`src/rtl/dsp_pd_pkg.sv`:
```
// Shared widths and types for the pattern-detecting multiplier.
// DSP_PD_MASK_EN (optional) enables the per-sample compare mask in the top level.
package dsp_pd_pkg;

  localparam int unsigned WIDTH_IN1_DEF = 26;
  localparam int unsigned WIDTH_IN2_DEF = 14;
  localparam int unsigned WIDTH_OUT_DEF = 40;

  localparam int unsigned PROD_FULL_W = WIDTH_IN1_DEF + WIDTH_IN2_DEF + 2;

  typedef logic [WIDTH_OUT_DEF:0] result_t;

endpackage

```
`src/rtl/dsp_pd_cmp.sv`:
```
// Combinational masked equality: match when every unmasked bit of value equals pattern.
module dsp_pd_cmp #(
  parameter int unsigned WIDTH = 41
) (
  input  logic [WIDTH-1:0] value,
  input  logic [WIDTH-1:0] pattern,
  input  logic [WIDTH-1:0] mask,
  output logic             match
);

  assign match = ((value ^ pattern) & ~mask) == '0;

endmodule

```
`src/rtl/dsp_mult_pattern_detect.sv`:
```
// Three-stage signed multiplier with a registered pattern-detect flag aligned to each product.
// Define DSP_PD_MASK_EN to add the pd_mask_i port (mask bit = 1 drops that bit from the compare).
module dsp_mult_pattern_detect
  import dsp_pd_pkg::*;
#(
  parameter int unsigned WIDTH_IN1 = WIDTH_IN1_DEF,
  parameter int unsigned WIDTH_IN2 = WIDTH_IN2_DEF,
  parameter int unsigned WIDTH_OUT = WIDTH_OUT_DEF
) (
  input  logic                 clk_i,
  input  logic                 rst_ni,
  input  logic [WIDTH_IN1:0]   a_i,
  input  logic [WIDTH_IN2:0]   b_i,
  input  logic [WIDTH_OUT:0]   pd_pattern_i,
`ifdef DSP_PD_MASK_EN
  input  logic [WIDTH_OUT:0]   pd_mask_i,
`endif
  output logic [WIDTH_OUT:0]   c_o,
  output logic                 ones_o
);

  localparam int unsigned ProdW = WIDTH_IN1 + WIDTH_IN2 + 2;

  logic signed [WIDTH_IN1:0] a_q;
  logic signed [WIDTH_IN2:0] b_q;
  logic [WIDTH_OUT:0]        pat1_q;
  logic [WIDTH_OUT:0]        pat2_q;
  logic [WIDTH_OUT:0]        ab_q;
  logic                      ones_q;
  logic [WIDTH_OUT:0]        mask2;
  logic                      match;

  logic signed [ProdW-1:0]   a_ext;
  logic signed [ProdW-1:0]   b_ext;
  logic signed [ProdW-1:0]   prod_full;
  logic [WIDTH_OUT:0]        ab_d;

  // Sign-extend to the full product width so the multiply never truncates early.
  assign a_ext     = ProdW'(a_q);
  assign b_ext     = ProdW'(b_q);
  assign prod_full = a_ext * b_ext;
  assign ab_d      = prod_full[WIDTH_OUT:0];

  always_ff @(posedge clk_i or negedge rst_ni) begin
    if (!rst_ni) begin
      a_q    <= '0;
      b_q    <= '0;
      pat1_q <= '0;
      pat2_q <= '0;
      ab_q   <= '0;
      ones_q <= 1'b0;
    end else begin
      a_q    <= a_i;
      b_q    <= b_i;
      pat1_q <= pd_pattern_i;
      pat2_q <= pat1_q;
      ab_q   <= ab_d;
      ones_q <= match;
    end
  end

`ifdef DSP_PD_MASK_EN
  logic [WIDTH_OUT:0] mask1_q;
  logic [WIDTH_OUT:0] mask2_q;

  always_ff @(posedge clk_i or negedge rst_ni) begin
    if (!rst_ni) begin
      mask1_q <= '0;
      mask2_q <= '0;
    end else begin
      mask1_q <= pd_mask_i;
      mask2_q <= mask1_q;
    end
  end

  assign mask2 = mask2_q;
`else
  assign mask2 = '0;
`endif

  dsp_pd_cmp #(
    .WIDTH (WIDTH_OUT + 1)
  ) u_cmp (
    .value   (ab_q),
    .pattern (pat2_q),
    .mask    (mask2),
    .match   (match)
  );

  assign c_o    = ab_q;
  assign ones_o = ones_q;

endmodule

```
`config.mk`:
```
export PLATFORM = asap7
export DESIGN_NAME = dsp_mult_pattern_detect
export DESIGN_NICKNAME = d
export VERILOG_FILES = /design/src/rtl/dsp_pd_pkg.sv /design/src/rtl/dsp_pd_cmp.sv /design/src/rtl/dsp_mult_pattern_detect.sv
export SDC_FILE = /design/constraint.sdc
export NUM_CORES = 1
export LEC_CHECK = 0
export CORE_MARGIN = 1.2
export CORE_UTILIZATION = 55
export CORNER = BC
export DETAILED_ROUTE_END_ITERATION = 16
export DONT_BUFFER_PORTS = 1
export GPL_ROUTABILITY_DRIVEN = 0
export HOLD_SLACK_MARGIN = 2.0
export PLACE_DENSITY_LB_ADDON = 0.05
export SETUP_SLACK_MARGIN = 5.0
export SYNTH_ARGS = -nofsm -noshare
export SYNTH_HDL_FRONTEND = slang
export SYNTH_SLANG_ARGS = --single-unit
```
`constraint.sdc`:
```
# times in ps, capacitances in fF
create_clock -name clk_i -period 620 [get_ports clk_i]
set_input_delay 31 -clock clk_i [delete_from_list [all_inputs] [get_ports clk_i]]
set_output_delay 31 -clock clk_i [all_outputs]
set_load 2 [all_outputs]
```
`asap7_excerpts/config.mk`:
```
# Some lines of asap7/config.mk
# The design's config.mk overrides what is set with ?=.
export DONT_USE_CELLS          = *x1p*_ASAP7* *xp*_ASAP7*
export DONT_USE_CELLS          += SDF* ICG*
export MIN_ROUTING_LAYER       ?= M2
export MIN_CLK_ROUTING_LAYER   ?= M4
export MAX_ROUTING_LAYER       ?= M7
```
`asap7_excerpts/tech.lef`:
```
# Some lines of asap7/lef/asap7_tech_1x_201209.lef
LAYER M2
  TYPE ROUTING ;
  DIRECTION HORIZONTAL ;
  WIDTH 0.018 ;
  PITCH 0.045 0.036 ;
END M2
LAYER M3
  TYPE ROUTING ;
  DIRECTION VERTICAL ;
  PITCH 0.036 ;
  WIDTH 0.018 ;
END M3
LAYER M4
  TYPE ROUTING ;
  DIRECTION HORIZONTAL ;
  PITCH 0.048 ;
  WIDTH 0.024 ;
END M4
LAYER M5
  TYPE ROUTING ;
  DIRECTION VERTICAL ;
  PITCH 0.048 ;
  WIDTH 0.024 ;
END M5
LAYER M6
  TYPE ROUTING ;
  DIRECTION HORIZONTAL ;
  PITCH 0.064 ;
  WIDTH 0.032 ;
END M6
LAYER M7
  TYPE ROUTING ;
  DIRECTION VERTICAL ;
  PITCH 0.064 ;
  WIDTH 0.032 ;
  TYPE ROUTING ;
  DIRECTION VERTICAL ;
END M7
# Some lines of asap7/lef/asap7sc7p5t_28_R_1x_220121a.lef
SITE asap7sc7p5t
  CLASS CORE ;
  SIZE 0.054 BY 0.270 ;
END asap7sc7p5t
```
`asap7_excerpts/setRC.tcl`:
```
# Some lines of asap7/setRC.tcl
# kohm/um and fF/um, for estimates until the routed wires are extracted.
set_layer_rc -layer M2 -resistance 4.62311E-02 -capacitance 1.84542E-01
set_layer_rc -layer M3 -resistance 3.63251E-02 -capacitance 1.53955E-01
set_layer_rc -layer M4 -resistance 2.03083E-02 -capacitance 1.89434E-01
set_layer_rc -layer M5 -resistance 1.93005E-02 -capacitance 1.71593E-01
set_layer_rc -layer M6 -resistance 1.18619E-02 -capacitance 1.76146E-01
set_layer_rc -layer M7 -resistance 1.25311E-02 -capacitance 1.47030E-01
set_wire_rc -signal -resistance 3.23151E-02 -capacitance 1.73323E-01
set_wire_rc -clock -resistance 5.13971E-02 -capacitance 1.44549E-01
```
`asap7_excerpts/cells.lib`:
```
/* Parts of the Liberty data used for synthesis and timing (excerpt, values as in the source).
   Cells: for some kinds of gate, the type with the most instances after synthesis (run 1). It also
   covers part of the worst setup path after layout (run 1). Some of that path's arcs have their
   delay table, with only the index points near the path's slews and loads. Of an arc's conditions,
   only those that set its delay on the path are kept. The other tables are samples, cut to their
   first index points. Units and nominal conditions, the same in each file, are given once. Other
   cells, attributes and tables are omitted. */
/* asap7/lib/NLDM/asap7sc7p5t_INVBUF_RVT_FF_nldm_220122.lib.gz */
library (asap7sc7p5t_INVBUF_RVT_FF_nldm_211120) {
  delay_model : table_lookup;
  capacitive_load_unit (1,ff);
  leakage_power_unit : "1pW";
  time_unit : "1ps";
  voltage_unit : "1V";
  input_threshold_pct_fall : 50;
  input_threshold_pct_rise : 50;
  nom_temperature : 0;
  nom_voltage : 0.77;
  output_threshold_pct_fall : 50;
  output_threshold_pct_rise : 50;
  slew_lower_threshold_pct_fall : 10;
  slew_lower_threshold_pct_rise : 10;
  slew_upper_threshold_pct_fall : 90;
  slew_upper_threshold_pct_rise : 90;
  operating_conditions (PVT_0P77V_0C) {
    process : 1;
    temperature : 0;
    voltage : 0.77;
  }
  lu_table_template (delay_template_7x7_x1) {
    variable_1 : input_net_transition;
    variable_2 : total_output_net_capacitance;
  }
  cell (INVx1_ASAP7_75t_R) {
    area : 0.04374;
    leakage_power () {
      value : 32.6162;
    }
    pin (Y) {
      direction : output;
      function : "!A";
      timing () {
        related_pin : "A";
        timing_sense : negative_unate;
        timing_type : combinational;
        cell_rise (delay_template_7x7_x1) {
          index_1 ("10, 20, 40");
          index_2 ("1.44, 2.88, 5.76");
          values ( \
            "8.77241, 12.5882, 20.1878", \
            "11.5546, 16.0743, 23.6779", \
            "15.3862, 21.4407, 30.6086" \
          );
        }
      }
    }
    pin (A) {
      direction : input;
      capacitance : 0.683716;
    }
  }
}
/* asap7/lib/NLDM/asap7sc7p5t_OA_RVT_FF_nldm_211120.lib.gz */
library (asap7sc7p5t_OA_RVT_FF_nldm_211120) {
  lu_table_template (delay_template_7x7_x1) {
    variable_1 : input_net_transition;
    variable_2 : total_output_net_capacitance;
  }
  cell (OAI21x1_ASAP7_75t_R) {
    area : 0.11664;
    pin (Y) {
      direction : output;
      function : "(!A1 * !A2) + (!B)";
      timing () {
        related_pin : "A1";
        timing_sense : negative_unate;
        timing_type : combinational;
        cell_rise (delay_template_7x7_x1) {
          index_1 ("10, 20");
          index_2 ("2.88, 5.76");
          values ( \
            "14.7337, 22.0504", \
            "17.9575, 25.3339" \
          );
        }
      }
    }
    pin (A1) {
      direction : input;
      capacitance : 1.23921;
    }
    pin (A2) {
      direction : input;
      capacitance : 1.07892;
    }
    pin (B) {
      direction : input;
      capacitance : 1.37889;
    }
  }
}
/* asap7/lib/NLDM/asap7sc7p5t_SIMPLE_RVT_FF_nldm_211120.lib.gz */
library (asap7sc7p5t_SIMPLE_RVT_FF_nldm_250407) {
  lu_table_template (delay_template_7x7) {
    variable_1 : input_net_transition;
    variable_2 : total_output_net_capacitance;
  }
  power_lut_template (power_template_7x7) {
    variable_1 : input_transition_time;
    variable_2 : total_output_net_capacitance;
  }
  cell (AND5x1_ASAP7_75t_R) {
    area : 0.11664;
    pin (Y) {
      direction : output;
      function : "(A * B * C * D * E)";
      timing () {
        related_pin : "A";
        timing_sense : positive_unate;
        timing_type : combinational;
        cell_rise (delay_template_7x7) {
          index_1 ("5, 10, 20");
          index_2 ("5.76, 11.52");
          values ( \
            "38.6892, 54.6222", \
            "39.8409, 55.7626", \
            "42.3615, 58.2987" \
          );
        }
      }
    }
    pin (A) {
      direction : input;
      capacitance : 0.565781;
    }
    pin (B) {
      direction : input;
      capacitance : 0.521039;
    }
    pin (C) {
      direction : input;
      capacitance : 0.519626;
    }
    pin (D) {
      direction : input;
      capacitance : 0.519304;
    }
    pin (E) {
      direction : input;
      capacitance : 0.560405;
    }
  }
  cell (FAx1_ASAP7_75t_R) {
    area : 0.20412;
    cell_leakage_power : 145.43;
    leakage_power () {
      value : 145.43;
    }
    pin (CON) {
      direction : output;
      function : "(!A * !B) + (!A * !CI) + (!B * !CI)";
      internal_power () {
        related_pin : "CI";
        rise_power (power_template_7x7) {
          index_1 ("5, 10");
          index_2 ("0.72, 1.44");
          values ( \
            "0.563796, 0.567679", \
            "0.555499, 0.561588" \
          );
        }
      }
    }
    pin (SN) {
      direction : output;
      function : "(A * B * !CI) + (A * !B * CI) + (!A * B * CI) + (!A * !B * !CI)";
      timing () {
        related_pin : "CON";
        timing_sense : negative_unate;
        timing_type : combinational_fall;
        when : "(A * B * !CI)";
        cell_fall (delay_template_7x7) {
          index_1 ("20, 40, 80");
          index_2 ("0.72, 1.44");
          values ( \
            "10.9948, 13.9784", \
            "13.8285, 17.8343", \
            "17.2182, 22.5335" \
          );
        }
      }
    }
    pin (A) {
      direction : input;
      capacitance : 2.04328;
    }
    pin (B) {
      direction : input;
      capacitance : 2.24198;
    }
    pin (CI) {
      direction : input;
      capacitance : 1.65129;
    }
  }
  cell (NOR2x1_ASAP7_75t_R) {
    area : 0.08748;
    cell_leakage_power : 45.8729;
    leakage_power () {
      value : 45.8729;
    }
    pin (Y) {
      direction : output;
      function : "(!A * !B)";
    }
    pin (A) {
      direction : input;
      capacitance : 1.08944;
    }
    pin (B) {
      direction : input;
      capacitance : 1.10419;
    }
  }
  cell (OR2x2_ASAP7_75t_R) {
    area : 0.08748;
    pin (Y) {
      direction : output;
      function : "(A) + (B)";
      timing () {
        related_pin : "B";
        timing_sense : positive_unate;
        timing_type : combinational;
        cell_fall (delay_template_7x7) {
          index_1 ("10, 20, 40");
          index_2 ("1.44, 2.88");
          values ( \
            "17.7157, 20.1673", \
            "20.7449, 23.1828", \
            "25.3558, 27.8826" \
          );
        }
      }
    }
    pin (A) {
      direction : input;
      capacitance : 0.574119;
    }
    pin (B) {
      direction : input;
      capacitance : 0.572042;
    }
  }
  cell (XNOR2x2_ASAP7_75t_R) {
    area : 0.16038;
    cell_leakage_power : 154.365;
    leakage_power () {
      value : 154.365;
    }
    pin (Y) {
      direction : output;
      function : "(A * B) + (!A * !B)";
    }
    pin (A) {
      direction : input;
      capacitance : 1.08224;
    }
    pin (B) {
      direction : input;
      capacitance : 1.01434;
    }
  }
  cell (XOR2x2_ASAP7_75t_R) {
    area : 0.16038;
    pin (Y) {
      direction : output;
      function : "(A * !B) + (!A * B)";
      timing () {
        related_pin : "B";
        timing_sense : non_unate;
        timing_type : combinational;
        cell_rise (delay_template_7x7) {
          index_1 ("5, 10");
          index_2 ("1.44, 2.88, 5.76, 11.52");
          values ( \
            "23.7563, 26.3745, 30.8549, 38.8895", \
            "25.3921, 28.0178, 32.4869, 40.5247" \
          );
        }
      }
    }
    pin (A) {
      direction : input;
      capacitance : 0.995826;
    }
    pin (B) {
      direction : input;
      capacitance : 1.08174;
    }
  }
}
/* asap7/lib/NLDM/asap7sc7p5t_SEQ_RVT_FF_nldm_220123.lib */
library (asap7sc7p5t_SEQ_RVT_FF_nldm_220123) {
  power_lut_template (passive_power_template_7x1) {
    variable_1 : input_transition_time;
  }
  cell (DFFASRHQNx1_ASAP7_75t_R) {
    area : 0.37908;
    leakage_power () {
      value : 190.671;
    }
    pin (QN) {
      direction : output;
      function : "IQN";
    }
    pin (CLK) {
      direction : input;
      capacitance : 0.503152;
      internal_power () {
        when : "(!D * !RESETN * !SETN * !QN)";
        rise_power (passive_power_template_7x1) {
          index_1 ("5, 10, 20");
          values ( \
            "0.3345, 0.32966, 0.324972" \
          );
        }
      }
    }
    pin (D) {
      direction : input;
      capacitance : 0.623429;
    }
    pin (RESETN) {
      direction : input;
      capacitance : 0.802909;
    }
    pin (SETN) {
      direction : input;
      capacitance : 1.16446;
    }
    ff (IQN,IQNN) {
      clear : "!SETN";
      clocked_on : "CLK";
      next_state : "!D";
      preset : "!RESETN";
    }
  }
}
```
* Word-level counts from Yosys, hierarchy flattened
Cells that the tools add are included.
Cells by class: multiply operators 1, bitwise operators 1, reduce and logical (&&, ||, !) cells 1
Operators by type and width (count):
- 41-bit zero test | 1
- 27-bit by 15-bit multiplier with 41-bit output | 1
- 41-bit XOR | 1
Word-level totals: register bits 166, input bits 85, output and inout port bits 42, logic and storage cells 9

* Longest topological paths before layout
Gate-level depths: netlist (run 1).
depth after elaboration 2, depth in mapped cells 26, depth with buffers taken out 23

* By module
A second synthesis (run 1) with hierarchy kept.
Unflattened totals: cell total of the unflattened synthesis 2318, area, all modules 283.814 um^2
By module, submodules not included:
- dsp_mult_pattern_detect | times used 1, cells each 2251, area each 273.535 um^2, sequential area each 62.927 um^2
- dsp_pd_cmp | times used 1, cells each 67, area each 10.279 um^2, sequential area each 0.000 um^2

* Least setup slack after synthesis (run 1)
OpenSTA, ideal clock, no wires.
kind reg-to-reg, from register a_q[26], to register ab_q[39] (netlist: c_o[39]), library setup time 14.7 ps, arrival 636.0 ps, required time 605.3 ps, path slack -30.6 ps, stages on the path, launching flop included 27, buffers on the path 3, period minus slack after synthesis 650.6 ps, cell sequence DFFASRHQNx1 BUFx2 BUFx2 BUFx2 NOR2x1 FAx1 INVx1 XNOR2x2 XNOR2x2 XNOR2x2 FAx1 INVx1 FAx1 INVx1 FAx1 INVx1 FAx1 OR2x2 MAJx2 MAJx2 MAJx2 MAJx2 MAJx2 MAJx2 MAJx2 OA21x2 XNOR2x2
On the way: word-level cells in the longest chain between the ends 1
Ends and longest elaborated chain:
- start: declaration | RTL line dsp_mult_pattern_detect.sv:24 | logic signed [WIDTH_IN1:0] a_q;
- start signal: assignment | RTL line dsp_mult_pattern_detect.sv:53 | a_q <= a_i;
- 27-bit by 15-bit multiplier with 41-bit output | RTL line dsp_mult_pattern_detect.sv:41 | assign prod_full = a_ext * b_ext;
- via prod_full[39] | RTL line dsp_mult_pattern_detect.sv:35 | logic signed [ProdW-1:0] prod_full;
- end signal: assignment | RTL line dsp_mult_pattern_detect.sv:50 | ab_q <= '0;
- end signal: assignment | RTL line dsp_mult_pattern_detect.sv:57 | ab_q <= ab_d;
- end: declaration | RTL line dsp_mult_pattern_detect.sv:28 | logic [WIDTH_OUT:0] ab_q;
The timed path passes the listed nets, and every way through them passes these cells.

* Worst setup path after layout (run 1)
from register b_q[2], to register ab_q[39] (netlist: c_o[39])
On the way: word-level cells in the longest chain between the ends 1
Ends and longest elaborated chain:
- start: declaration | RTL line dsp_mult_pattern_detect.sv:25 | logic signed [WIDTH_IN2:0] b_q;
- start signal: assignment | RTL line dsp_mult_pattern_detect.sv:54 | b_q <= b_i;
- 27-bit by 15-bit multiplier with 41-bit output | RTL line dsp_mult_pattern_detect.sv:41
- via prod_full[39] | RTL line dsp_mult_pattern_detect.sv:35
The timed path passes the listed nets, and every way through them passes these cells.

* The excerpt's cells in the synthesized netlist (run 1)
Instances and area:
- INVx1 | count 667, area of all instances 29.175 um^2
- NOR2x1 | count 383, area of all instances 33.505 um^2
- FAx1 | count 354, area of all instances 72.258 um^2
- DFFASRHQNx1 | count 166, area of all instances 62.927 um^2
- XNOR2x2 | count 99, area of all instances 15.878 um^2
- XOR2x2 | count 98, area of all instances 15.717 um^2
- OR2x2 | count 68, area of all instances 5.949 um^2
- OAI21x1 | count 8, area of all instances 0.933 um^2
- AND5x1 | count 5, area of all instances 0.583 um^2
- types not in the excerpt (28) | count 402, area of all instances 40.124 um^2
- total | count 2250, area of all instances 277.049 um^2

* Cell delays on the worst setup path of the routed design (run 1)
Loads are pin plus wire capacitance. Wire resistance can move a delay away from a plain table lookup.
Launch: kind reg-to-reg, clock arrival at the launching flip-flop 59.9 ps
Arcs:
- DFFASRHQNx1 | arc CLK->QN, edges rise->fall, input wire delay 0.0 ps, input transition 11.8 ps, load 4.08 fF, cell delay 52.6 ps
- BUFx10 | arc A->Y, edges fall->fall, input wire delay 0.2 ps, input transition 34.2 ps, load 6.99 fF, cell delay 24.4 ps
- OR2x2 | arc B->Y, edges fall->fall, input wire delay 3.2 ps, input transition 14.5 ps, load 2.08 fF, cell delay 20.1 ps
- FAx1 | arc A->SN, edges fall->fall, input wire delay 0.1 ps, input transition 10.1 ps, load 2.43 fF, cell delay 49.4 ps
- FAx1 | arc B->CON, edges fall->rise, input wire delay 0.2 ps, input transition 51.7 ps, load 0.86 fF, cell delay 27.6 ps
- FAx1 | arc CON->SN, edges rise->fall, input wire delay 0.0 ps, input transition 34.4 ps, load 0.75 fF, cell delay 13.1 ps
- INVx1 | arc A->Y, edges fall->rise, input wire delay 0.1 ps, input transition 25.3 ps, load 1.72 fF, cell delay 13.5 ps
- FAx1 | arc CI->CON, edges rise->fall, input wire delay 0.1 ps, input transition 16.8 ps, load 1.94 fF, cell delay 19.6 ps
- FAx1 | arc CON->SN, edges fall->rise, input wire delay 0.0 ps, input transition 29.2 ps, load 0.89 fF, cell delay 15.5 ps
- INVx1 | arc A->Y, edges rise->fall, input wire delay 0.1 ps, input transition 28.4 ps, load 2.33 fF, cell delay 14.2 ps
- FAx1 | arc B->SN, edges fall->fall, input wire delay 0.2 ps, input transition 18.4 ps, load 1.32 fF, cell delay 37.4 ps
- BUFx3 | arc A->Y, edges fall->fall, input wire delay 0.2 ps, input transition 30.5 ps, load 2.22 fF, cell delay 20.1 ps
- (+2 left out)
- FAx1 | arc CON->SN, edges rise->fall, input wire delay 0.0 ps, input transition 41.2 ps, load 0.82 fF, cell delay 14.5 ps
- BUFx3 | arc A->Y, edges fall->fall, input wire delay 0.1 ps, input transition 27.0 ps, load 2.01 fF, cell delay 19.1 ps
- XOR2x2 | arc B->Y, edges fall->rise, input wire delay 0.2 ps, input transition 7.5 ps, load 3.01 fF, cell delay 27.2 ps
- NAND2x1 | arc A->Y, edges rise->fall, input wire delay 0.5 ps, input transition 14.4 ps, load 1.48 fF, cell delay 8.8 ps
- OR3x1 | arc C->Y, edges fall->fall, input wire delay 0.1 ps, input transition 12.5 ps, load 0.74 fF, cell delay 21.1 ps
- OA21x2 | arc A2->Y, edges fall->fall, input wire delay 0.1 ps, input transition 8.6 ps, load 2.97 fF, cell delay 20.4 ps
- OAI21x1 | arc A1->Y, edges fall->rise, input wire delay 0.3 ps, input transition 12.2 ps, load 3.65 fF, cell delay 17.1 ps
- AO21x1 | arc A1->Y, edges rise->rise, input wire delay 1.0 ps, input transition 27.7 ps, load 0.60 fF, cell delay 15.0 ps
- AND5x1 | arc A->Y, edges rise->rise, input wire delay 0.0 ps, input transition 7.4 ps, load 1.78 fF, cell delay 28.2 ps
- OAI21x1 | arc A2->Y, edges rise->fall, input wire delay 0.1 ps, input transition 18.0 ps, load 1.35 fF, cell delay 9.6 ps
- OA21x2 | arc A1->Y, edges fall->fall, input wire delay 0.1 ps, input transition 12.3 ps, load 1.08 fF, cell delay 17.9 ps
- XNOR2x2 | arc B->Y, edges fall->rise, input wire delay 0.1 ps, input transition 7.1 ps, load 0.73 fF, cell delay 19.8 ps
End of the path: arrival 666.6 ps, required time 668.0 ps, path slack 1.4 ps

==> summary.md, run 1 <==
| Metric | Value |
|---|---|
| Antenna Cells | 0 |
| Hold depth | 4 |
| Worst R2R Start | b_q[2] |
| Root Buffer | BUFx8 |
| Relative slew slack | 0.331 |
| Via density | 6.26 |
| M2 wire length | 2.14 mm |
| Global-route usage over all layers | 0.131 |
| R2r worst-path depth | 22 |
| WHS Endpoint | a_q[15] |
| Area of the mapped netlist | 277 sq um |
| CP dominant cell by count | FAx1 |
| Min-Delay Path Class | primary input to flop |
| CP arrival | 667 ps |
| P&R area growth vs syn | 23.8% |
| Crit path from | b_q[2] |
| Distinct cells, synth | 37 |
| First-pass GRT wire length | 10.2 mm |
| Post-layout min period | 619 ps |
| Max cap viols | 0 |
| Global route overflow | 0 |
| Buf/Inv on CP | 5 |
| Most common cell after layout, fill and taps aside | INVx1 |
| CTS clock-pin slew for the worst setup and hold paths | 12 ps |
| Total die area | 617 sq um |
| Crit path max fanout | 6 |
| Die Span X | 24.8 microns |
| TritonRoute pass-1 iters | 4 |
| H-Tree Depth | 4 |
| CTS tree | done |
| Reg2reg end | c_o[39] |
| FMAX | 1.62 GHz |
| CP Cell Sequence | BUFx10 -> OR2x2 -> FAx1 -> FAx1 -> INVx1 -> FAx1 -> INVx1 -> FAx1 -> BUFx3 -> FAx1 -> FAx1 -> BUFx3 -> XOR2x2 -> NAND2x1 -> OR3x1 -> OA21x2 -> OAI21x1 -> AO21x1 -> AND5x1 -> OAI21x1 -> OA21x2 -> XNOR2x2 |
| CTS Buf Count | 17 |
| Setup TNS | 0 ps |
| Fin nets | 3407 |
| R2R Setup Slk | 1 ps |
| Sinks on Clock Net | 166 |
| Die height | 24.8 microns |
| Row count | 82 |
| Status | finished clean |
| DR DRC count | 0 |
| Crit end category | flop |
| Min-delay src | a_i[15] |
| WL final | 6.48 mm |
| Synth warn | 1 |
| Avg WL per Cell | 2.06 microns |
| Port Buffers | 0 |
| Clk Latency, worst-skew pair | 66 ps |
| Share of cells above drive strength 1 | 0.376 |
| Cell family contributing the most delay on the critical path | adder cells |
| RSZ-0062 raised after global routing | true |
| Most frequent cells in the layout | INVx1, BUFx2, NOR2x1, FAx1, BUFx3 |
| Tcrit/Tclk final | 0.998 |
| Max-slew violation count | 0 |
| Worst path max stage delay | 53 ps |
| Routed via count | 19672 |
| Syn Inst Count | 2250 |
| Final setup viols | 0 |
| Worst Tran Pin Value | 214 ps |
| Iteration-0 DRC Markers | 458 |
| DR WL M3 | 3.52 mm |
| Final Hold Vio Count | 0 |
| Top cell type's share of synthesized area | 0.261 |
| Kind of critical path | flop to flop |
| Leading area contributor after synthesis | FAx1 |
| M4 routed WL | 673 microns |
| Clk buf depth | 2 |
| WP data required | 668 ps |
| # IOs | 127 |
| Synth Area per Inst | 0.123 sq um |
| Worst Skew | 6.13 ps |
| Core area | 495 sq um |
| Slowest-stage cell, CP | DFFASRHQNx1 |
| Placed wire-length estimate | 4.87 mm |
| Starting Density | 0.560 |
| Worst Setup Start Kind | flop |
| Synth top area cells | FAx1, DFFASRHQNx1, NOR2x1 |
| Synth Register Bits | 166 |
| Post-DRT Antenna Nets | 0 |
| Part of the Yosys area used for sequential elements | 0.227 |
| Number of global-route vias before repair | 19213 |
| Largest net degree at the start of global routing | 151 |
cell type report:
type / instances / area (sq um)
clock buffers: 18 / 5.54
clock inverters: 13 / 2.74
fillers: 2572 / 152
inverters: 667 / 29.2
multi-input cells: 1319 / 178
flip-flops and latches: 166 / 62.9
well taps: 164 / 4.78
tie cells: 166 / 7.26
repair buffers: 631 / 52.5
layer usage:
metal	global-route usage	vias to the layer above	part of all wire
M1	-	6837	-
M2	0.299	11387	0.33
M3	0.289	1329	0.54
M4	0.0248	117	0.10
M5	0.0250	2	0.022
M6	0	0	0.00046
M7	0	-	0
cells by family after synthesis:
family | share of synthesized area
other | 0.000158
and+or+nand+nor | 0.194
buffers and inverters | 0.132
adders and majority gates | 0.291
DFF | 0.227
xor gates and xnor gates | 0.118
AOI/OAI and AO/OA | 0.0375
sequential cells by signal, indices dropped and copies added, names as in the netlist:
| signal | count |
|---|---|
| a_q | 27 |
| b_q | 15 |
| c_o | 41 |
| ones_o | 1 |
| pat1_q | 41 |
| pat2_q | 41 |
what timing repair did:
action | in CTS | in global routing
pin swaps | 26 | 87
hold endpoints to repair | 249 | 15
setup buffers | 37 | 66
setup endpoints to repair | 16 | 17
gates cloned | 0 | 4
hold buffers | 405 | 10
worst max path at each step:
stage,end,slack (ps),cells after the start
2_1_floorplan,c_o[39],5,22
3_3_place_gp,c_o[39],-28,21
3_5_place_dp,c_o[39],-29,21
4_1_cts,c_o[39],1,22
5_1_grt,c_o[39],-16,22
6_report,c_o[39],1,22
worst register-to-register path, delay by kind of cell (launching register included):
family	cells	stage delay, ps
adder cells (fa/ha/maj)	6	251
buffers and inverters	5	92
AND/OR/NAND/NOR	4	82
AO/OA/AOI/OAI	5	82
flip-flops	1	53
XOR/XNOR	2	47
cell usage after synthesis, drive strengths merged:
master     number
XOR2           99
AND2           58
AOI21           4
OR5             4
FA            354
AND3           15
TIEHI           1
OA21           47
BUF            97
AO21           14
OR3            16
OA31            2
AO22            1
AND4            4
DFFASRHQN     166
AO221           6
OAI21           8
OA211           9
NOR2          384
INV           667
MAJ            64
NAND2          32
XNOR2         105
NOR3            1
AO222           1
OR2            69
OR4            15
OAI22           2
AND5            5
metrics by stage:
step	hold WS, ps	instance area [sq um]	utilization	worst slack [ps]	std cells
final	5.24	343	0.693	1.42	3144
after global routing	2.09	343	0.693	-16.3	3144
after CTS	2.03	335	0.676	0.976	3063
after detailed placement	21.1	293	0.593	-28.6	2590
after global placement	21.1	293	0.593	-27.7	2590
after floorplan	14.1	286	-	5.12	2415
Power of run 1 is not shown: default switching activity piles up to over one toggle a cycle in this logic, so the estimate is an artifact.
==> run 2, diff against run 1 <==
CORE_ASPECT_RATIO = 0.5   (was default)
==> summary.md, run 2 (synthesis gave the netlist of run 1 again) <==
| Metric | Value |
|---|---|
| CTS tree | done (unchanged) |
| Final setup viols | 0 (unchanged) |
| Avg WL per Cell | 2.03 microns (was 2.06 microns) |
| First-pass GRT wire length | 10.0 mm (was 10.2 mm) |
| RSZ-0062 raised after global routing | true (unchanged) |
| # IOs | 127 (unchanged) |
| Placed wire-length estimate | 4.88 mm (was 4.87 mm) |
| Starting Density | 0.558 (was 0.560) |
| CTS clock-pin slew for the worst setup and hold paths | 13 ps (was 12 ps) |
| Reg2reg end | c_o[39] (unchanged) |
| Sinks on Clock Net | 166 (unchanged) |
| Footprint of the multi-input gates | 178 sq um (about the same) |
| R2R Setup Slk | 14 ps (was 1 ps) |
| Worst R2R Start | b_q[1] (was b_q[2]) |
| M4 usage | 0.0428 (was 0.0248) |
| Most common cell after layout, fill and taps aside | INVx1 (unchanged) |
| Iteration-0 DRC Markers | 452 (was 458) |
| Post-layout min period | 606 ps (was 619 ps) |
| Busiest grt layer | M2 (unchanged) |
| Via density | 6.33 (was 6.26) |
| M2 usage | 0.321 (was 0.299) |
| Antenna Cells | 0 (unchanged) |
| Slowest-stage cell, CP | FAx1 (was DFFASRHQNx1) |
| Routed via count | 19806 (was 19672) |
| Port Buffers | 0 (unchanged) |
| Root Buffer | BUFx8 (unchanged) |
| TritonRoute pass-1 iters | 4 (unchanged) |
| Largest net degree at the start of global routing | 158 (was 151) |
| Post-DRT Antenna Nets | 0 (unchanged) |
| M3 Track Usage GR | 0.240 (was 0.289) |
| Worst Setup Start Kind | flop (unchanged) |
| CP arrival | 660 ps (was 667 ps) |
| Max cap viols | 0 (unchanged) |
| Number of global-route vias before repair | 18786 (was 19213) |
| Final core occ | 0.693 (about the same) |
| Die height | 18.3 microns (was 24.8 microns) |
| Final Hold Vio Count | 0 (unchanged) |
| R2r worst-path depth | 23 (was 22) |
| Global-route usage over all layers | 0.126 (was 0.131) |
| H-Tree Depth | 4 (unchanged) |
| Crit path max fanout | 8 (was 6) |
| Die Span X | 34.1 microns (was 24.8 microns) |
| Clk buf depth | 2 (unchanged) |
| Row count | 58 (was 82) |
| Worst Tran Pin Value | 206 ps (was 214 ps) |
| Kind of critical path | flop to flop (unchanged) |
| Crit end category | flop (unchanged) |
| Max-slew violation count | 0 (unchanged) |
| Share of cells above drive strength 1 | 0.377 (was 0.376) |
| CP Cell Sequence | BUFx6f -> BUFx12f -> OR2x2 -> FAx1 -> FAx1 -> INVx1 -> FAx1 -> INVx1 -> FAx1 -> INVx1 -> FAx1 -> INVx1 -> FAx1 -> OR2x2 -> MAJx2 -> MAJx2 -> MAJx2 -> OAI21x1 -> AO21x1 -> AND5x1 -> OAI21x1 -> OA21x2 -> XNOR2x2 (was BUFx10 -> OR2x2 -> FAx1 -> FAx1 -> INVx1 -> FAx1 -> INVx1 -> FAx1 -> BUFx3 -> FAx1 -> FAx1 -> BUFx3 -> XOR2x2 -> NAND2x1 -> OR3x1 -> OA21x2 -> OAI21x1 -> AO21x1 -> AND5x1 -> OAI21x1 -> OA21x2 -> XNOR2x2) |
| Global route overflow | 0 (unchanged) |
| Worst Skew | 9.81 ps (was 6.13 ps) |
| CTS Buf Count | 17 (unchanged) |
| Layout fillers | 2706 (was 2572) |
| Status | finished clean (unchanged) |
| Relative slew slack | 0.356 (was 0.331) |
| Hold depth | 5 (was 4) |
| WHS Endpoint | pat1_q[36] (was a_q[15]) |
| WL final | 6.36 mm (was 6.48 mm) |
| FMAX | 1.65 GHz (was 1.62 GHz) |
| WP data required | 674 ps (was 668 ps) |
| Min-delay src | pd_pattern_i[36] (was a_i[15]) |
| Most frequent cells in the layout | INVx1, BUFx2, NOR2x1, FAx1 (was INVx1, BUFx2, NOR2x1, FAx1, BUFx3) |
| Total die area | 624 sq um (was 617 sq um) |
| FF+latch area | 62.9 sq um (unchanged) |
| P&R area growth vs syn | 24.2% (was 23.8%) |
| Min-Delay Path Class | primary input to flop (unchanged) |
| CP dominant cell by count | FAx1 (unchanged) |
| Clk Latency, worst-skew pair | 73 ps (was 66 ps) |
| Tcrit/Tclk final | 0.977 (was 0.998) |
| Worst path max stage delay | 53 ps (about the same) |
| Core area | 496 sq um (was 495 sq um) |
| Fin nets | 3409 (was 3407) |
| DR DRC count | 0 (unchanged) |
run 2: changes by cell type in the layout (fill, tap and decap cells not counted), sizes merged:
cell	previous run	this run
BUF	649	651
CKINVDC	6	9
INV	674	672
run 2: worst max-delay path by stage:
stage	start	to	cells after the start
CTS	b_q[3]	c_o[39]	25
finish	b_q[1]	c_o[39]	23
global placement	b_q[4]	c_o[39]	21
global route	b_q[5]	c_o[39]	25
detailed placement	b_q[4]	c_o[39]	21
floorplan	b_q[10]	c_o[39]	22
run 2: per-layer routing:
layer / share of wire / wire length (microns)
M5: 0.020 / 126
M2: 0.37 / 2360
M4: 0.14 / 863
M7: 0 / 0
M6: 0 / 0
M3: 0.47 / 3010
run 2: layout make-up:
| type | instances | area share |
|---|---|---|
| clock buffer | 18 | 0.0161 |
| multi-input combinational | 1319 | 0.517 |
| timing repair buffer | 633 | 0.155 |
| sequential | 166 | 0.183 |
| tap | 146 | 0.0124 |
| inverter | 667 | 0.0849 |
| clock inverter | 14 | 0.0103 |
| tie | 166 | 0.0211 |
run 2: per-stage QoR:
stage,worst slack [ps],instance area (sq um),hold slack [ps],TNS (ps),std cells
2_1_floorplan,5.12,286,14.1,0,2415
5_1_grt,-7.34,344,2.06,-22.1,3129
3_5_place_dp,-28.6,296,21.1,-202,2602
6_report,14.4,344,4.21,0,3129
3_3_place_gp,-25.2,296,21.1,-171,2602
4_1_cts,4.34,338,2.02,0,3067
run 2: critical path: cells and delay by family, from the launching register on:
family | cells | cell delay (ps)
fa+ha+maj | 9 | 308
buf+inv | 6 | 92
simple gates | 3 | 72
compound gates | 4 | 51
flops | 1 | 44
xor+xnor | 1 | 20
run 2: repair_timing:
item	CTS	global route
endpoints found under the setup margin	14	19
cloned	1	1
hold buffers	399	14
setup buffers	33	47
pin swaps	25	84
hold endpoints to repair	249	24
Power of run 2 is left out for the same reason.
==> run 3, diff against run 2 <==
HOLD_SLACK_MARGIN = 12.0   (was 2.0)
SKIP_CTS_REPAIR_TIMING = 1   (was default)
==> summary.md, run 3 (synthesis gave the netlist of run 1 again) <==
| Metric | Value |
|---|---|
| Most frequent cells in the layout | INVx1, BUFx2, NOR2x1, FAx1, BUFx3 (was INVx1, BUFx2, NOR2x1, FAx1) |
| Total die area | 624 sq um (unchanged) |
| CTS clock-pin slew for the worst setup and hold paths | 14 ps (was 13 ps) |
| M2 wire length | 2.38 mm (was 2.36 mm) |
| Port Buffers | 0 (unchanged) |
| Worst path max stage delay | 54 ps (was 53 ps) |
| Final setup viols | 0 (unchanged) |
| Fin nets | 3543 (was 3409) |
| WP data required | 670 ps (was 674 ps) |
| CTS Buf Count | 17 (unchanged) |
| P&R area growth vs syn | 28.1% (was 24.2%) |
| Avg WL per Cell | 2.02 microns (was 2.03 microns) |
| Min-Delay Path Class | primary input to flop (unchanged) |
| Core area | 496 sq um (unchanged) |
| Slowest-stage cell, CP | FAx1 (unchanged) |
| DP Worst Slack | -28.6 ps (unchanged) |
| Antenna Cells | 0 (unchanged) |
| Crit end category | flop (unchanged) |
| # IOs | 127 (unchanged) |
| Crit path max fanout | 22 (was 8) |
| Share of cells above drive strength 1 | 0.405 (was 0.377) |
| Max-slew violation count | 0 (unchanged) |
| Global route overflow | 0 (unchanged) |
| Post-layout min period | 619 ps (was 606 ps) |
| WL final | 6.60 mm (was 6.36 mm) |
| Via density | 6.32 (was 6.33) |
| H-Tree Depth | 4 (unchanged) |
| Final core occ | 0.715 (was 0.693) |
| Sinks on Clock Net | 166 (unchanged) |
| Iteration-0 DRC Markers | 458 (was 452) |
| Tcrit/Tclk final | 0.998 (was 0.977) |
| Max cap viols | 0 (unchanged) |
| Cell family contributing the most delay on the critical path | adder cells (unchanged) |
| CP dominant cell by count | FAx1 (unchanged) |
| Kind of critical path | flop to flop (unchanged) |
| Status | finished clean (unchanged) |
| Worst Setup Start Kind | flop (unchanged) |
| Die height | 18.3 microns (unchanged) |
| Relative slew slack | 0.00308 (was 0.356) |
| TritonRoute pass-1 iters | 5 (was 4) |
| Root Buffer | BUFx8 (unchanged) |
| First-pass GRT wire length | 9.21 mm (was 10.0 mm) |
| Buf/Inv on CP | 5 (was 6) |
| DR DRC count | 0 (unchanged) |
| CTS tree | done (unchanged) |
| Post-DRT Antenna Nets | 0 (unchanged) |
| Most common cell after layout, fill and taps aside | INVx1 (unchanged) |
| CP Cell Sequence | BUFx10 -> OR2x2 -> FAx1 -> FAx1 -> INVx1 -> FAx1 -> INVx1 -> FAx1 -> INVx1 -> FAx1 -> INVx1 -> FAx1 -> OR2x2 -> MAJx2 -> MAJx2 -> MAJx2 -> OAI21x1 -> AO21x1 -> AND5x1 -> OAI21x1 -> OA21x2 -> XNOR2x2 (was BUFx6f -> BUFx12f -> OR2x2 -> FAx1 -> FAx1 -> INVx1 -> FAx1 -> INVx1 -> FAx1 -> INVx1 -> FAx1 -> INVx1 -> FAx1 -> OR2x2 -> MAJx2 -> MAJx2 -> MAJx2 -> OAI21x1 -> AO21x1 -> AND5x1 -> OAI21x1 -> OA21x2 -> XNOR2x2) |
| Worst Skew | 13.2 ps (was 9.81 ps) |
| Row count | 58 (unchanged) |
| Global-route usage over all layers | 0.118 (was 0.126) |
| CP arrival | 669 ps (was 660 ps) |
| Routed via count | 20630 (was 19806) |
| Die Span X | 34.1 microns (unchanged) |
| FMAX | 1.62 GHz (was 1.65 GHz) |
| M4 routed WL | 942 microns (was 863 microns) |
| Placed wire-length estimate | 4.88 mm (unchanged) |
| Largest net degree at the start of global routing | 167 (was 158) |
| Number of global-route vias before repair | 16504 (was 18786) |
| DR WL M3 | 3.13 mm (was 3.01 mm) |
| Final Hold Vio Count | 0 (unchanged) |
| Worst Tran Pin Value | 319 ps (was 206 ps) |
| Post-route setup slack | 1.00 ps (was 14.4 ps) |
| RSZ-0062 raised after global routing | true (unchanged) |
| Starting Density | 0.558 (unchanged) |
| Clk Latency, worst-skew pair | 70 ps (was 73 ps) |
| Clk buf depth | 2 (unchanged) |
==> run 3: changes by cell type in the layout (fill, tap and decap cells not counted) <==
cell | before | now
NOR2x1 | 376 | 373
BUFx4f | 1 | 4
AO21x1 | 14 | 13
BUFx8 | 2 | 1
BUFx4 | 2 | 1
AO21x2 | 0 | 1
BUFx16f | 17 | 16
NOR2x2 | 8 | 11
BUFx2 | 412 | 492
BUFx24 | 0 | 1
BUFx3 | 162 | 215
==> run 3: path summary, 6_finish.rpt <==
path	start	endpoint	slack (ps)	cells after the start
min reg2reg	pat1_q[8]	pat2_q[8]	24	1
max	b_q[2]	c_o[39]	1	22
max reg2reg	b_q[2]	c_o[39]	1	22
min in group asynchronous	rst_ni	a_q[14]	20	6
max in group asynchronous	rst_ni	a_q[26]	459	7
min	b_i[9]	b_q[9]	11	5
==> run 3: worst min-delay path, delay by kind of cell <==
family | cells | cell delay (ps)
buffers and inverters | 5 | 59
==> run 3: final cells by class <==
| class | count | area (sq um) |
|---|---|---|
| Fill cell | 2623 | 141 |
| Inverter | 667 | 29.2 |
| Multi-Input combinational cell | 1319 | 178 |
| Clock inverter | 14 | 3.54 |
| Sequential cell | 166 | 62.9 |
| Timing Repair Buffer | 767 | 64.0 |
| Tap cell | 146 | 4.26 |
| Tie cell | 166 | 7.26 |
| Clock buffer | 18 | 5.54 |
==> run 3: metal layers <==
layer,global-route usage,share of wire,vias to the layer above
M5,0.0193,0.021,2
M3,0.213,0.47,1538
M2,0.302,0.36,11855
M7,0,0,-
M1,-,-,7112
M6,0,0.00015,0
M4,0.0492,0.14,123
==> run 3: stage by stage <==
| stage | setup TNS (ps) | hold WS, ps | instances | area, sq um |
|---|---|---|---|---|
| after CTS | -169 | -56.0 | 2634 | 305 |
| after floorplan | 0 | 14.1 | 2415 | 286 |
| after detailed placement | -202 | 21.1 | 2602 | 296 |
| after global placement | -171 | 21.1 | 2602 | 296 |
| after global routing | -94.0 | 8.25 | 3263 | 355 |
| final | 0 | 11.2 | 3263 | 355 |
Power of run 3 is left out for the same reason.
